$ cat src/rtl/sdp_ram_arb2_pkg.sv
// Shared constants and types for the two-requester SDP RAM access controller.
package sdp_ram_arb_pkg;

    localparam int unsigned AW_C  = 9;
    localparam int unsigned DW_C  = 32;
    localparam int unsigned NBE_C = 4;

    localparam logic [AW_C-1:0] FILL_LAST_C = 9'd511;

    typedef enum logic {
        ST_INIT,
        ST_RUN
    } state_e;

endpackage

$ cat src/rtl/sdp_ram_arb2_if.sv
// Requester-side request/grant bundle; the controller takes one slave view per requester.
interface sdp_ram_arb2_if #(
    parameter int unsigned AW = sdp_ram_arb_pkg::AW_C,
    parameter int unsigned DW = sdp_ram_arb_pkg::DW_C
);

    logic            req;
    logic            we;
    logic [DW/8-1:0] be;
    logic [AW-1:0]   addr;
    logic [DW-1:0]   wdata;
    logic            gnt;
    logic            rvalid;

    modport master (
        output req, we, be, addr, wdata,
        input  gnt, rvalid
    );

    modport slave (
        input  req, we, be, addr, wdata,
        output gnt, rvalid
    );

endinterface

$ cat src/rtl/sdp_ram_arb2_rr_arb2.sv
// Two-way round-robin arbiter; the pointer names the preferred requester.
module rr_arb2 (
    input  logic       clk,
    input  logic       rst,
    input  logic [1:0] req_i,
    input  logic       en_i,
    output logic [1:0] gnt_o
);

    logic ptr_q, ptr_d;

    // After any grant the pointer lands on the requester that was not served.
    always_comb begin
        gnt_o = 2'b00;
        ptr_d = ptr_q;
        if (en_i) begin
            if (req_i[ptr_q]) begin
                gnt_o[ptr_q] = 1'b1;
                ptr_d        = ~ptr_q;
            end else if (req_i[~ptr_q]) begin
                gnt_o[~ptr_q] = 1'b1;
            end
        end
    end

    always_ff @(posedge clk) begin
        if (rst) begin
            ptr_q <= 1'b0;
        end else begin
            ptr_q <= ptr_d;
        end
    end

endmodule

$ cat src/rtl/sdp_ram_arb2.sv
// Arbitrates two requesters onto the write port and the registered-address read port of
// a byte-enabled simple-dual-port RAM, after an optional zero-fill following reset.
module sdp_ram_arb2
    import sdp_ram_arb_pkg::*;
#(
    parameter int unsigned AW         = AW_C,
    parameter int unsigned DW         = DW_C,
    parameter bit          INIT_CLEAR = 1'b1
) (
    input  logic            clk,
    input  logic            rst,
    sdp_ram_arb2_if.slave   r0,
    sdp_ram_arb2_if.slave   r1,
    output logic [DW-1:0]   rdata,
    output logic            init_done,
    output logic [DW/8-1:0] ram_wea,
    output logic [AW-1:0]   ram_addra,
    output logic [DW-1:0]   ram_dina,
    output logic [AW-1:0]   ram_addrb,
    input  logic [DW-1:0]   ram_doutb
);

    state_e        state_q, state_d;
    logic [AW-1:0] fc_q, fc_d;
    logic [AW-1:0] addrb_q;
    logic [1:0]    rv_q;
    logic [1:0]    wr_req, rd_req, wr_gnt, rd_gnt;
    logic          run;

    // Outputs are held quiet while rst is high, whatever state the registers hold.
    assign run       = (state_q == ST_RUN) && !rst;
    assign init_done = run;

    assign wr_req = {r1.req & r1.we, r0.req & r0.we};
    assign rd_req = {r1.req & ~r1.we, r0.req & ~r0.we};

    rr_arb2 u_wr_arb (
        .clk   (clk),
        .rst   (rst),
        .req_i (wr_req),
        .en_i  (run),
        .gnt_o (wr_gnt)
    );

    rr_arb2 u_rd_arb (
        .clk   (clk),
        .rst   (rst),
        .req_i (rd_req),
        .en_i  (run),
        .gnt_o (rd_gnt)
    );

    assign r0.gnt    = wr_gnt[0] | rd_gnt[0];
    assign r1.gnt    = wr_gnt[1] | rd_gnt[1];
    assign r0.rvalid = rv_q[0] & ~rst;
    assign r1.rvalid = rv_q[1] & ~rst;
    assign rdata     = ram_doutb;

    always_comb begin
        state_d = state_q;
        fc_d    = fc_q;
        if (state_q == ST_INIT && !rst) begin
            fc_d = fc_q + 1'b1;
            if (fc_q == AW'(FILL_LAST_C)) begin
                state_d = ST_RUN;
            end
        end
    end

    always_comb begin
        ram_wea   = '0;
        ram_addra = fc_q;
        ram_dina  = '0;
        if (state_q == ST_INIT) begin
            if (!rst) begin
                ram_wea = '1;
            end
        end else if (wr_gnt[1]) begin
            ram_wea   = r1.be;
            ram_addra = r1.addr;
            ram_dina  = r1.wdata;
        end else if (wr_gnt[0]) begin
            ram_wea   = r0.be;
            ram_addra = r0.addr;
            ram_dina  = r0.wdata;
        end
    end

    // The RAM registers ram_addrb itself, so the granted address must be visible this cycle.
    always_comb begin
        ram_addrb = addrb_q;
        if (rd_gnt[1]) begin
            ram_addrb = r1.addr;
        end else if (rd_gnt[0]) begin
            ram_addrb = r0.addr;
        end
    end

    always_ff @(posedge clk) begin
        if (rst) begin
            state_q <= INIT_CLEAR ? ST_INIT : ST_RUN;
            fc_q    <= '0;
            addrb_q <= '0;
            rv_q    <= 2'b00;
        end else begin
            state_q <= state_d;
            fc_q    <= fc_d;
            addrb_q <= ram_addrb;
            rv_q    <= rd_gnt;
        end
    end

endmodule

$ cat src/flat_wrapper.sv
// flat-port wrapper written by rule: the top's interface ports become plain ports
module sdp_ram_arb2_flat import sdp_ram_arb_pkg::*;
#(
    parameter int unsigned AW         = AW_C,
    parameter int unsigned DW         = DW_C,
    parameter bit          INIT_CLEAR = 1'b1
)
  (clk, rst, rdata, init_done, ram_wea, ram_addra, ram_dina, ram_addrb, ram_doutb, r0_req, r0_we, r0_be, r0_addr, r0_wdata, r0_gnt, r0_rvalid, r1_req, r1_we, r1_be, r1_addr, r1_wdata, r1_gnt, r1_rvalid);
  sdp_ram_arb2_if #(.AW(AW), .DW(DW)) r0_i ();
  sdp_ram_arb2_if #(.AW(AW), .DW(DW)) r1_i ();
  input  logic clk;
  input  logic rst;
  output logic [DW-1:0] rdata;
  output logic init_done;
  output logic [DW/8-1:0] ram_wea;
  output logic [AW-1:0] ram_addra;
  output logic [DW-1:0] ram_dina;
  output logic [AW-1:0] ram_addrb;
  input  logic [DW-1:0] ram_doutb;
  input wire logic [$bits(r0_i.req)-1:0] r0_req;
  input wire logic [$bits(r0_i.we)-1:0] r0_we;
  input wire logic [$bits(r0_i.be)-1:0] r0_be;
  input wire logic [$bits(r0_i.addr)-1:0] r0_addr;
  input wire logic [$bits(r0_i.wdata)-1:0] r0_wdata;
  output wire logic [$bits(r0_i.gnt)-1:0] r0_gnt;
  output wire logic [$bits(r0_i.rvalid)-1:0] r0_rvalid;
  input wire logic [$bits(r1_i.req)-1:0] r1_req;
  input wire logic [$bits(r1_i.we)-1:0] r1_we;
  input wire logic [$bits(r1_i.be)-1:0] r1_be;
  input wire logic [$bits(r1_i.addr)-1:0] r1_addr;
  input wire logic [$bits(r1_i.wdata)-1:0] r1_wdata;
  output wire logic [$bits(r1_i.gnt)-1:0] r1_gnt;
  output wire logic [$bits(r1_i.rvalid)-1:0] r1_rvalid;
  assign r0_i.req = r0_req;
  assign r0_i.we = r0_we;
  assign r0_i.be = r0_be;
  assign r0_i.addr = r0_addr;
  assign r0_i.wdata = r0_wdata;
  assign r0_gnt = r0_i.gnt;
  assign r0_rvalid = r0_i.rvalid;
  assign r1_i.req = r1_req;
  assign r1_i.we = r1_we;
  assign r1_i.be = r1_be;
  assign r1_i.addr = r1_addr;
  assign r1_i.wdata = r1_wdata;
  assign r1_gnt = r1_i.gnt;
  assign r1_rvalid = r1_i.rvalid;
  sdp_ram_arb2 #(.AW(AW), .DW(DW), .INIT_CLEAR(INIT_CLEAR)) u_core (.clk(clk), .rst(rst), .r0(r0_i), .r1(r1_i), .rdata(rdata), .init_done(init_done), .ram_wea(ram_wea), .ram_addra(ram_addra), .ram_dina(ram_dina), .ram_addrb(ram_addrb), .ram_doutb(ram_doutb));
endmodule
$ cat config.mk
export PLATFORM = ihp-sg13g2
export DESIGN_NAME = sdp_ram_arb2_flat
export DESIGN_NICKNAME = d
export VERILOG_FILES = /design/src/rtl/sdp_ram_arb2_pkg.sv /design/src/rtl/sdp_ram_arb2_if.sv /design/src/rtl/sdp_ram_arb2_rr_arb2.sv /design/src/rtl/sdp_ram_arb2.sv /design/src/flat_wrapper.sv
export SDC_FILE = /design/constraint.sdc
export NUM_CORES = 1
export LEC_CHECK = 0
export ABC_AREA = 1
export BUFFER_PORTS_ARGS = -buffer_cell sg13g2_buf_4
export CORE_MARGIN = 20
export CORE_UTILIZATION = 37
export DETAILED_ROUTE_END_ITERATION = 8
export PLACE_DENSITY_LB_ADDON = 0.08
export SLEW_MARGIN = 40
export SYNTH_ARGS = -nofsm -noshare
export SYNTH_HDL_FRONTEND = slang
export SYNTH_SLANG_ARGS = --single-unit
$ cat constraint.sdc
create_clock -name clk -period 0.95 [get_ports clk]
set_input_delay 0.0475 -clock clk [delete_from_list [all_inputs] [get_ports clk]]
set_output_delay 0.0475 -clock clk [all_outputs]
set_load 0.02 [all_outputs]
==> results of run 1 <==
## worst paths after layout
kind,start,endpoint,slack (ns),depth (start not counted)
worst max-delay path,u_core.state_q,ram_dina[21],-0.25,7
worst min-delay path,ram_doutb[11],rdata[11],0.1,0
worst max register to register,u_core.state_q,u_core.addrb_q[6],-0.15,11
worst min register to register,u_core.fc_q[8],u_core.fc_q[8],0.32,2
## cell families (layout without fill, tap and decap cells)
kind of cell / after synthesis / in the layout / synth area share
simple gates: 193 / 193 / 0.405
compound gates: 44 / 44 / 0.104
flops: 23 / 23 / 0.294
buf+inv: 107 / 282 / 0.194
other cells: 1 / 23 / 0.00190
## cell type report
| type | count | area [um^2] | share of cell area |
|---|---|---|---|
| Timing Repair Buffer | 217 | 3120 | 0.445 |
| Inverter | 59 | 357 | 0.0510 |
| Clock inverter | 1 | 5.44 | 0.000777 |
| Clock buffer | 5 | 72.6 | 0.0104 |
| Multi-Input combinational cell | 237 | 2160 | 0.308 |
| Sequential cell | 23 | 1130 | 0.161 |
| Tie cell | 23 | 167 | 0.0238 |
## layer usage
metal	routed length, um	up-vias	track usage
Metal5	0	-	0
Metal4	158	0	0.00306
Metal1	-	1484	-
Metal3	6040	52	0.140
Metal2	6730	1212	0.209
## power groups by stage
stage                     registers, mW  logic, mW  clock network, mW
after floorplan                    1.33      0.157                  0
after global placement             1.34      0.339                  0
after detailed placement           1.34      0.344                  0
after CTS                          1.32      0.350              0.451
after global routing               1.32      0.383              0.484
final                              1.32      0.354              0.430
## registers in the layout, summed over array words and instances, names as in the netlist
signal                 flops
u_core.addrb_q             9
u_core.u_rd_arb.ptr_q      1
u_core.rv_q                2
u_core.fc_q                9
u_core.u_wr_arb.ptr_q      1
u_core.state_q             1
## worst register-to-register path, stage by stage (launching register included)
cell             delay (ns)
sg13g2_dfrbpq_2        0.20
sg13g2_nand2_2         0.08
sg13g2_buf_1           0.09
sg13g2_nor2_2          0.11
sg13g2_nand2_2         0.09
sg13g2_buf_4           0.10
sg13g2_nand2_1         0.04
sg13g2_nand3_1         0.09
sg13g2_nand2_2         0.05
sg13g2_buf_1           0.07
sg13g2_buf_1           0.06
sg13g2_nor2b_1         0.03
## metrics by stage
step	TNS [ns]	hold WS, ns	setup WS [ns]
2_1_floorplan	0	0.185	0.0574
3_3_place_gp	-0.0472	0.0951	-0.0102
3_5_place_dp	-1.16	0.0951	-0.0557
4_1_cts	-11.39	0.0798	-0.238
5_1_grt	-19.02	0.0937	-0.348
6_report	-12.79	0.0950	-0.254
## cells in the final DEF, fill, tap and decap left out, drive strengths merged
master and n:
nand3 27, a21oi 3, tiehi 23, nand2 104, buf 222, inv 60
nor2b 12, and2 1, or2 1, nand2b 12, dfrbpq 23, nor2 25
nor4 1, nor3 9, nand3b 1, o21ai 41
## what timing repair did
action / in CTS / in global routing
setup endpoints to repair: 66 / 69
resized for setup: 40 / 61
hold buffers: 0 / 0
pin swaps: 11 / 21
setup buffers: 7 / 20
==> impl_metrics.yaml, run 1 <==
finish:
  layout_area_overhead_pct: 83.0
  nFillCells: 533
  finish.net_count: 694
  post_layout_nonfiller_instances: 565
  antenna_cells: 0
  post-route-cell-area_um2: 7010
  finalCoreUtilization: 0.704
  post_route_cells_drive_above_1_share: 0.462
setup_path:
  worst_path_dominant_cell_family: "buffers and inverters"
  cp.required_ns: 0.90
  cp_peak_stage_delay_ns: 0.20
  cp-start-kind: "flop"
  worstPathCellList: "nand2_2 > nor3_2 > nand2_2 > buf_8 > buf_1 > o21ai_1 > buf_4"
  crit_slowest_cell: "sg13g2_dfrbpq_2"
  timing.critical_path.buf_inv: 3
  endpoint_kind: "output port"
  crit_top_cell: "sg13g2_nand2_2"
  timing.critical_path.arrival_ns: 1.16
  worst-setup-path-type: "flop to output port"
  worst-path-max-fanout: 8
floorplanning:
  fp.coreArea_um2: 9950
  die_area_um2: 20100
  io_pins: 219
  initial_core_util: 0.385
  die_w_um: 142
  core.rowCount: 26
  chipHeight_um: 142
  number_of_well_taps: 0
sta:
  fin_crit_ns: 1.20
  timing.clock.skew_ns: 0.00390
  timing.fmax_ghz: 0.831
  worstMarginPinSlew_ns: 0.203
  period_share: 1.27
  timing.final.hold_violations: 0
  drv_fanout: 0
  grt_setup_unrepaired: "true"
  post-route-worst-setup-slack_ns: -0.254
  slew_violations: 0
  slew_headroom: 0.919
  setup-violations-final: 68
grt:
  globalRoute.totalOverflow: 0
  first_global_vias: 2808
  global_route_wire_length_before_repair_um: 19200
  antenna_found_initial: 0
  grt_max_degree: 9
  global_route_usage_sum: 0.0859
clock_network:
  cts_max_level: 2
  cts_made_buffers: 5
  tritoncts: "built"
  clock-root-buffer: "sg13g2_buf_4"
  tritoncts_num_sinks: 23
  clkLatencyLatePin_ns: 0.20
  cts.clk_slew.worst_paths_ns: 0.05
  cts-root-to-sink-buffers: 2
synth:
  most_common_flop_cell_mapped_by_yosys: "sg13g2_dfrbpq_1"
  ys_types: 24
  yosysTopAreaCellShare: 0.294
  synth_largest_area_cell: "sg13g2_dfrbpq_1"
  avgSynthCellArea_um2: 10.4
  synth.cell_area_um2: 3830
  synthesis.instances: 368
  synthesized_flop_and_latch_total: 23
  yosys.cell_count.top_type: "sg13g2_nand2_1"
  ys_top_cells_by_count: "sg13g2_nand2_1 (101), sg13g2_inv_1 (55), sg13g2_o21ai_1 (41), sg13g2_buf_1 (34), sg13g2_nand3_1 (27)"
  top_post_synthesis_cells_by_area: "sg13g2_dfrbpq_1 (29%), sg13g2_nand2_1 (19%), sg13g2_o21ai_1 (9.7%)"
  yosysSeqAreaShare: 0.294
  ys.warnings.count: 1
run:
  maxCapViolCount: 0
place:
  globalplace.congestion: 0.560
  placement.io_buffers: 154
  instance_area_at_placement_um2: 6340
  hpwlAfterDp_um: 11200
  place_inst: 545
pwr:
  p_int_mw: 1.75
  leakage_nw: 251
  power_frac_seq: 0.627
  switching_power_uw: 354
  proportion_of_power_drawn_by_combinational_gates: 0.169
  irDropWorstVdd_uv: 6520
  power_per_cell_area_nw_per_um2: 300
  report.power.total_mw: 2.10
  switching_share: 0.168
  clkPwrFrac: 0.205
drt:
  avgRoutedWirePerCell_um: 22.9
  vias: 2748
  drcViolationCount: 0
  drtAntennaViolNets: 0
  post_drt_via_cell_ratio: 4.86
  drtIter0Drc: 198
  finalWirelength_um: 12900
  firstDrtPassIters: 4
min_path:
  class_of_the_most_critical_hold_timing_path: "input port to output port"
run_status:
  outcome: "finished, violations left"
  failed_checks: "negative setup slack"
Power figures use the tool's default switching activity.
==> run 2, diff against run 1 <==
--- a/config.mk
+++ b/config.mk
@@ -11,7 +11,8 @@
 export CORE_UTILIZATION = 37
 export DETAILED_ROUTE_END_ITERATION = 8
 export PLACE_DENSITY_LB_ADDON = 0.08
-export SLEW_MARGIN = 40
+export RECOVER_POWER = 100
+export SLEW_MARGIN = 30
 export SYNTH_ARGS = -nofsm -noshare
 export SYNTH_HDL_FRONTEND = slang
 export SYNTH_SLANG_ARGS = --single-unit
==> run 2 against run 1 <==
Effect of this change: the flow still finishes with violations (negative setup slack); utilization decreased by 0.15 points; non-clock buffer count unchanged; combinational power about the same; sequential share of layout area about the same; sequential power about the same.
==> impl_metrics.yaml, run 2 (synthesis gave the netlist of run 1 again) <==
run_status:
  outcome: "finished, violations left"
  failed_checks: "negative setup slack"
grt:
  globalRoute.totalOverflow: 0
  global_route_wire_length_before_repair_um: 19200
  antenna_found_initial: 0
  first_global_vias: 2808
  grt_max_degree: 9
  global_route_usage_sum: 0.0859
sta:
  grt_setup_unrepaired: "true"
  timing.fmax_ghz: 0.831
  post-route-worst-setup-slack_ns: -0.254
  timing.clock.skew_ns: 0.00296
  slew_headroom: 0.919
  timing.final.hold_violations: 0
  slew_violations: 0
  setup_total_negative_slack_ns: -12.79
  period_share: 1.27
  fin_crit_ns: 1.20
  setup-violations-final: 68
  worstMarginPinSlew_ns: 0.203
  drv_fanout: 0
finish:
  multiInputGateArea_um2: 2160
  nFillCells: 535
  area_of_all_sequential_standard_cells_um2: 1130
  finish.net_count: 694
  antenna_cells: 0
  layout_area_overhead_pct: 82.7
  post-route-cell-area_um2: 6990
  largest_registers: "u_core.addrb_q x9, u_core.fc_q x9, u_core.rv_q x2"
  leading_cell_type_in_the_layout_fill_and_taps_excluded: "sg13g2_buf_4"
  post_route_cells_drive_above_1_share: 0.458
  post_layout_nonfiller_instances: 565
  most-common-layout-cells: "sg13g2_buf_4 (151), sg13g2_nand2_1 (62), sg13g2_inv_1 (50)"
floorplanning:
  die_w_um: 142
  number_of_well_taps: 0
  die_area_um2: 20100
  core.rowCount: 26
  fp.coreArea_um2: 9950
  initial_core_util: 0.385
  io_pins: 219
  chipHeight_um: 142
clock_network:
  clock-root-buffer: "sg13g2_buf_4"
  clkLatencyLatePin_ns: 0.20
  cts.clk_slew.worst_paths_ns: 0.05
  tritoncts: "built"
  cts_max_level: 2
  cts_made_buffers: 5
  tritoncts_num_sinks: 23
  cts-root-to-sink-buffers: 2
setup_path:
  startpoint: "u_core.state_q"
  worst-path-max-fanout: 8
  timing.critical_path.arrival_ns: 1.16
  cp.required_ns: 0.90
  worst-setup-path-type: "flop to output port"
  worstPathCellList: "nand2_2 > nor3_2 > nand2_2 > buf_8 > buf_1 > o21ai_1 > buf_4"
  endpoint_kind: "output port"
  cp-start-kind: "flop"
  worst_path_dominant_cell_family: "buffers and inverters"
  crit_slowest_cell: "sg13g2_dfrbpq_2"
  r2r_start: "u_core.state_q"
  cp_peak_stage_delay_ns: 0.20
  crit_top_cell: "sg13g2_nand2_2"
  timing.critical_path.buf_inv: 3
drt:
  finalWirelength_um: 12900
  drtAntennaViolNets: 0
  routed-wl-metal4_um: 198
  vias: 2753
  drcViolationCount: 0
  post_drt_via_cell_ratio: 4.87
  metal3_wirelength_um: 6040
  drtIter0Drc: 196
  avgRoutedWirePerCell_um: 22.9
  firstDrtPassIters: 4
  wl_metal2_um: 6680
min_path:
  class_of_the_most_critical_hold_timing_path: "input port to output port"
  min_from: "ram_doutb[11]"
place:
  globalplace.congestion: 0.560
  hpwlAfterDp_um: 11200
  instance_area_at_placement_um2: 6340
  place_inst: 545
  place_ws_ns: -0.0557
  placement.io_buffers: 154
pwr:
  power_per_cell_area_nw_per_um2: 301
  leakage_nw: 251
  irDropWorstVdd_uv: 6520
run:
  maxCapViolCount: 0
run 2: worst paths after layout:
check,end,slack (ns),depth (start not counted)
worst min-delay path,rdata[11],0.1,0
worst max register to register,u_core.addrb_q[6],-0.15,11
worst min register to register,u_core.fc_q[8],0.32,2
worst max-delay path,ram_dina[21],-0.25,7
run 2: worst register-to-register path: cells and delay by family (launching register included):
family	cells	stage delay, ns
simple gates	7	0.49
buf+inv	4	0.32
flops	1	0.20
run 2: cell type report:
type                    count  area share
flip-flops and latches     23       0.161
repair buffers            217       0.444
tie cells                  23      0.0239
multi-input cells         237       0.309
clock inverters             1    0.000778
inverters                  59      0.0511
clock buffers               5      0.0104
run 2: stage by stage:
stage          power (mW)  hold slack (ns)   util
2_1_floorplan        1.49            0.185      -
3_3_place_gp         1.67           0.0951  0.637
3_5_place_dp         1.68           0.0951  0.637
4_1_cts              2.12           0.0798  0.669
5_1_grt              2.18           0.0937  0.703
6_report             2.10           0.0950  0.703
run 2: layer usage:
metal | vias up | part of all wire | global-route usage
Metal4 | 0 | 0.015 | 0.00306
Metal3 | 59 | 0.47 | 0.140
Metal1 | 1483 | - | -
Metal2 | 1211 | 0.52 | 0.209
Metal5 | - | 0 | 0
run 2: power breakdown:
part | total (mW) | switching, mW | internal [mW]
Clock | 0.432 | 0.234 | 0.198
Sequential | 1.32 | 0.00342 | 1.31
Combinational | 0.354 | 0.118 | 0.236
Total | 2.10 | 0.356 | 1.75
run 2: timing repair:
item	in CTS	in global routing
endpoints found under the setup margin	66	69
setup buffers	7	20
gates resized for setup	40	61
pin swaps	11	21
hold buffers	0	0
==> run 3, diff against run 2 <==
==> constraint.sdc (replaced) <==
create_clock -name clk -period 0.95 [get_ports clk]
set_input_delay 0.1425 -clock clk [delete_from_list [all_inputs] [get_ports clk]]
set_output_delay 0.1425 -clock clk [all_outputs]
set_load 0.01 [all_outputs]
==> run 3 against run 2 <==
Effect of this change: the run still ends with negative setup slack unresolved; final cell count grew 1.9%; global-route usage grew 0.80 points; first-iteration DRC count shrank 29%; utilization grew 6.4 points; sequential share of layout area shrank 1.4 points; die area is the same; count of clock-buffer cells in the layout is the same; wire length grew 9.7%; via count grew 2.9%; clock power shrank 3%; fmax shrank 9.6%; critical endpoint is now ram_addrb[2]; largest cell class unchanged.
==> impl_metrics.yaml, run 3 (synthesis gave the netlist of run 1 again) <==
drt:
  finalWirelength_um: 14200
  drtAntennaViolNets: 0
  vias: 2833
  avgRoutedWirePerCell_um: 24.6
  drtIter0Drc: 139
  wl_metal2_um: 8680
  metal3_wirelength_um: 5200
  drcViolationCount: 0
  post_drt_via_cell_ratio: 4.92
  firstDrtPassIters: 4
  routed-wl-metal4_um: 299
clock_network:
  cts_max_level: 2
  tritoncts_num_sinks: 23
  cts-root-to-sink-buffers: 2
  tritoncts: "built"
  clkLatencyLatePin_ns: 0.19
  cts_made_buffers: 5
  clock-root-buffer: "sg13g2_buf_4"
  cts.clk_slew.worst_paths_ns: 0.05
grt:
  global_route_usage_sum: 0.0940
  grt_max_degree: 9
  globalRoute.totalOverflow: 0
  first_global_vias: 2822
  global_route_wire_length_before_repair_um: 20500
  antenna_found_initial: 0
finish:
  finish.net_count: 705
  antenna_cells: 0
  post_route_cells_drive_above_1_share: 0.526
  nFillCells: 449
  layout_area_overhead_pct: 99.4
  largest_registers: "u_core.addrb_q x9, u_core.fc_q x9, u_core.rv_q x2"
  multiInputGateArea_um2: 2270
  leading_cell_type_in_the_layout_fill_and_taps_excluded: "sg13g2_buf_4"
  most-common-layout-cells: "sg13g2_buf_4 (157), sg13g2_nand2_2 (73), sg13g2_inv_1 (51)"
  post-route-cell-area_um2: 7630
  area_of_all_sequential_standard_cells_um2: 1130
floorplanning:
  number_of_well_taps: 0
  chipHeight_um: 142
  fp.coreArea_um2: 9950
  core.rowCount: 26
  die_w_um: 142
  die_area_um2: 20100
  initial_core_util: 0.385
  io_pins: 219
sta:
  timing.final.hold_violations: 0
  worstMarginPinSlew_ns: 0.222
  post-route-worst-setup-slack_ns: -0.381
  setup-violations-final: 68
  timing.clock.skew_ns: 0.00735
  setup_total_negative_slack_ns: -18.63
  slew_violations: 0
  drv_fanout: 0
  grt_setup_unrepaired: "true"
  slew_headroom: 0.911
  period_share: 1.40
  fin_crit_ns: 1.33
  hold_ws_ns: 0.252
  timing.fmax_ghz: 0.751
setup_path:
  timing.critical_path.buf_inv: 4
  worst-setup-path-type: "flop to output port"
  crit_slowest_cell: "sg13g2_dfrbpq_2"
  endpoint_kind: "output port"
  worst_path_dominant_cell_family: "simple AND/OR/NAND/NOR gates"
  timing.critical_path.arrival_ns: 1.19
  cp.required_ns: 0.81
  worst-path-max-fanout: 7
  worstPathCellList: "nand2_2 > buf_1 > nor2_2 > nand2_2 > buf_8 > nand2_2 > nand3_1 > nand2_2 > inv_2 > buf_8"
  cp-start-kind: "flop"
  crit_top_cell: "sg13g2_nand2_2"
  cp_peak_stage_delay_ns: 0.20
place:
  globalplace.congestion: 0.643
  placement.io_buffers: 154
  instance_area_at_placement_um2: 6430
  hpwlAfterDp_um: 11600
pwr:
  irDropWorstVdd_uv: 5710
  report.power.total_mw: 2.10
  power_per_cell_area_nw_per_um2: 275
  leakage_nw: 235
run_status:
  outcome: "finished, violations left"
  failed_checks: "negative setup slack"
run:
  maxCapViolCount: 0
min_path:
  class_of_the_most_critical_hold_timing_path: "input port to flop"
run 3: stage by stage:
step / cells / setup slack (ns) / utilization
2_1_floorplan: 390 / 0.00198 / -
3_3_place_gp: 558 / -0.147 / 0.646
3_5_place_dp: 558 / -0.173 / 0.646
4_1_cts: 587 / -0.322 / 0.698
5_1_grt: 576 / -0.458 / 0.767
6_report: 576 / -0.381 / 0.767
run 3: worst paths after layout:
check	depth (start not counted)	start	slack, ns	end
setup reg to reg	10	u_core.state_q	-0.18	u_core.addrb_q[2]
hold reg to reg	2	u_core.fc_q[0]	0.31	u_core.fc_q[0]
hold / removal	5	r1_addr[0]	0.25	u_core.addrb_q[0]
setup / recovery	10	u_core.state_q	-0.38	ram_addrb[2]
run 3: timing repair:
| action | 4_1_cts | 5_1_grt |
|---|---|---|
| hold buffers | 0 | 0 |
| resized for setup | 59 | 105 |
| pin swaps | 15 | 27 |
| endpoints found under the setup margin | 66 | 72 |
| setup buffers | 30 | 12 |
| hold endpoints to repair | 0 | 0 |
run 3: layout make-up:
cell class | count | area share
sequential | 23 | 0.148
inverter | 59 | 0.0506
clock buffer | 5 | 0.00951
clock inverter | 1 | 0.000713
multi-input combinational | 237 | 0.298
timing repair buffer | 228 | 0.472
tie | 23 | 0.0219
run 3: per-layer routing:
metal	vias to the layer above	share of wire	global-route usage
Metal5	-	0	0
Metal4	0	0.021	0.00118
Metal3	54	0.37	0.125
Metal2	1276	0.61	0.268
Metal1	1503	-	-
run 3: report_power, final:
| part | internal (mW) | total, mW | switching [mW] |
|---|---|---|---|
| Clock | 0.198 | 0.421 | 0.223 |
| Sequential | 1.31 | 1.32 | 0.00318 |
| Combinational | 0.237 | 0.363 | 0.126 |
| Total | 1.75 | 2.10 | 0.352 |
run 3: worst reg2reg max path, stage delays in order, from the launching register on:
cell and delay, ns:
sg13g2_dfrbpq_2 0.20, sg13g2_nand2_2 0.09, sg13g2_buf_1 0.10, sg13g2_nor2_2 0.08, sg13g2_nand2_2 0.10, sg13g2_buf_8 0.11, sg13g2_nand2_2 0.03, sg13g2_nand3_1 0.12
sg13g2_nand2_2 0.07, sg13g2_buf_1 0.09, sg13g2_nor2b_1 0.03
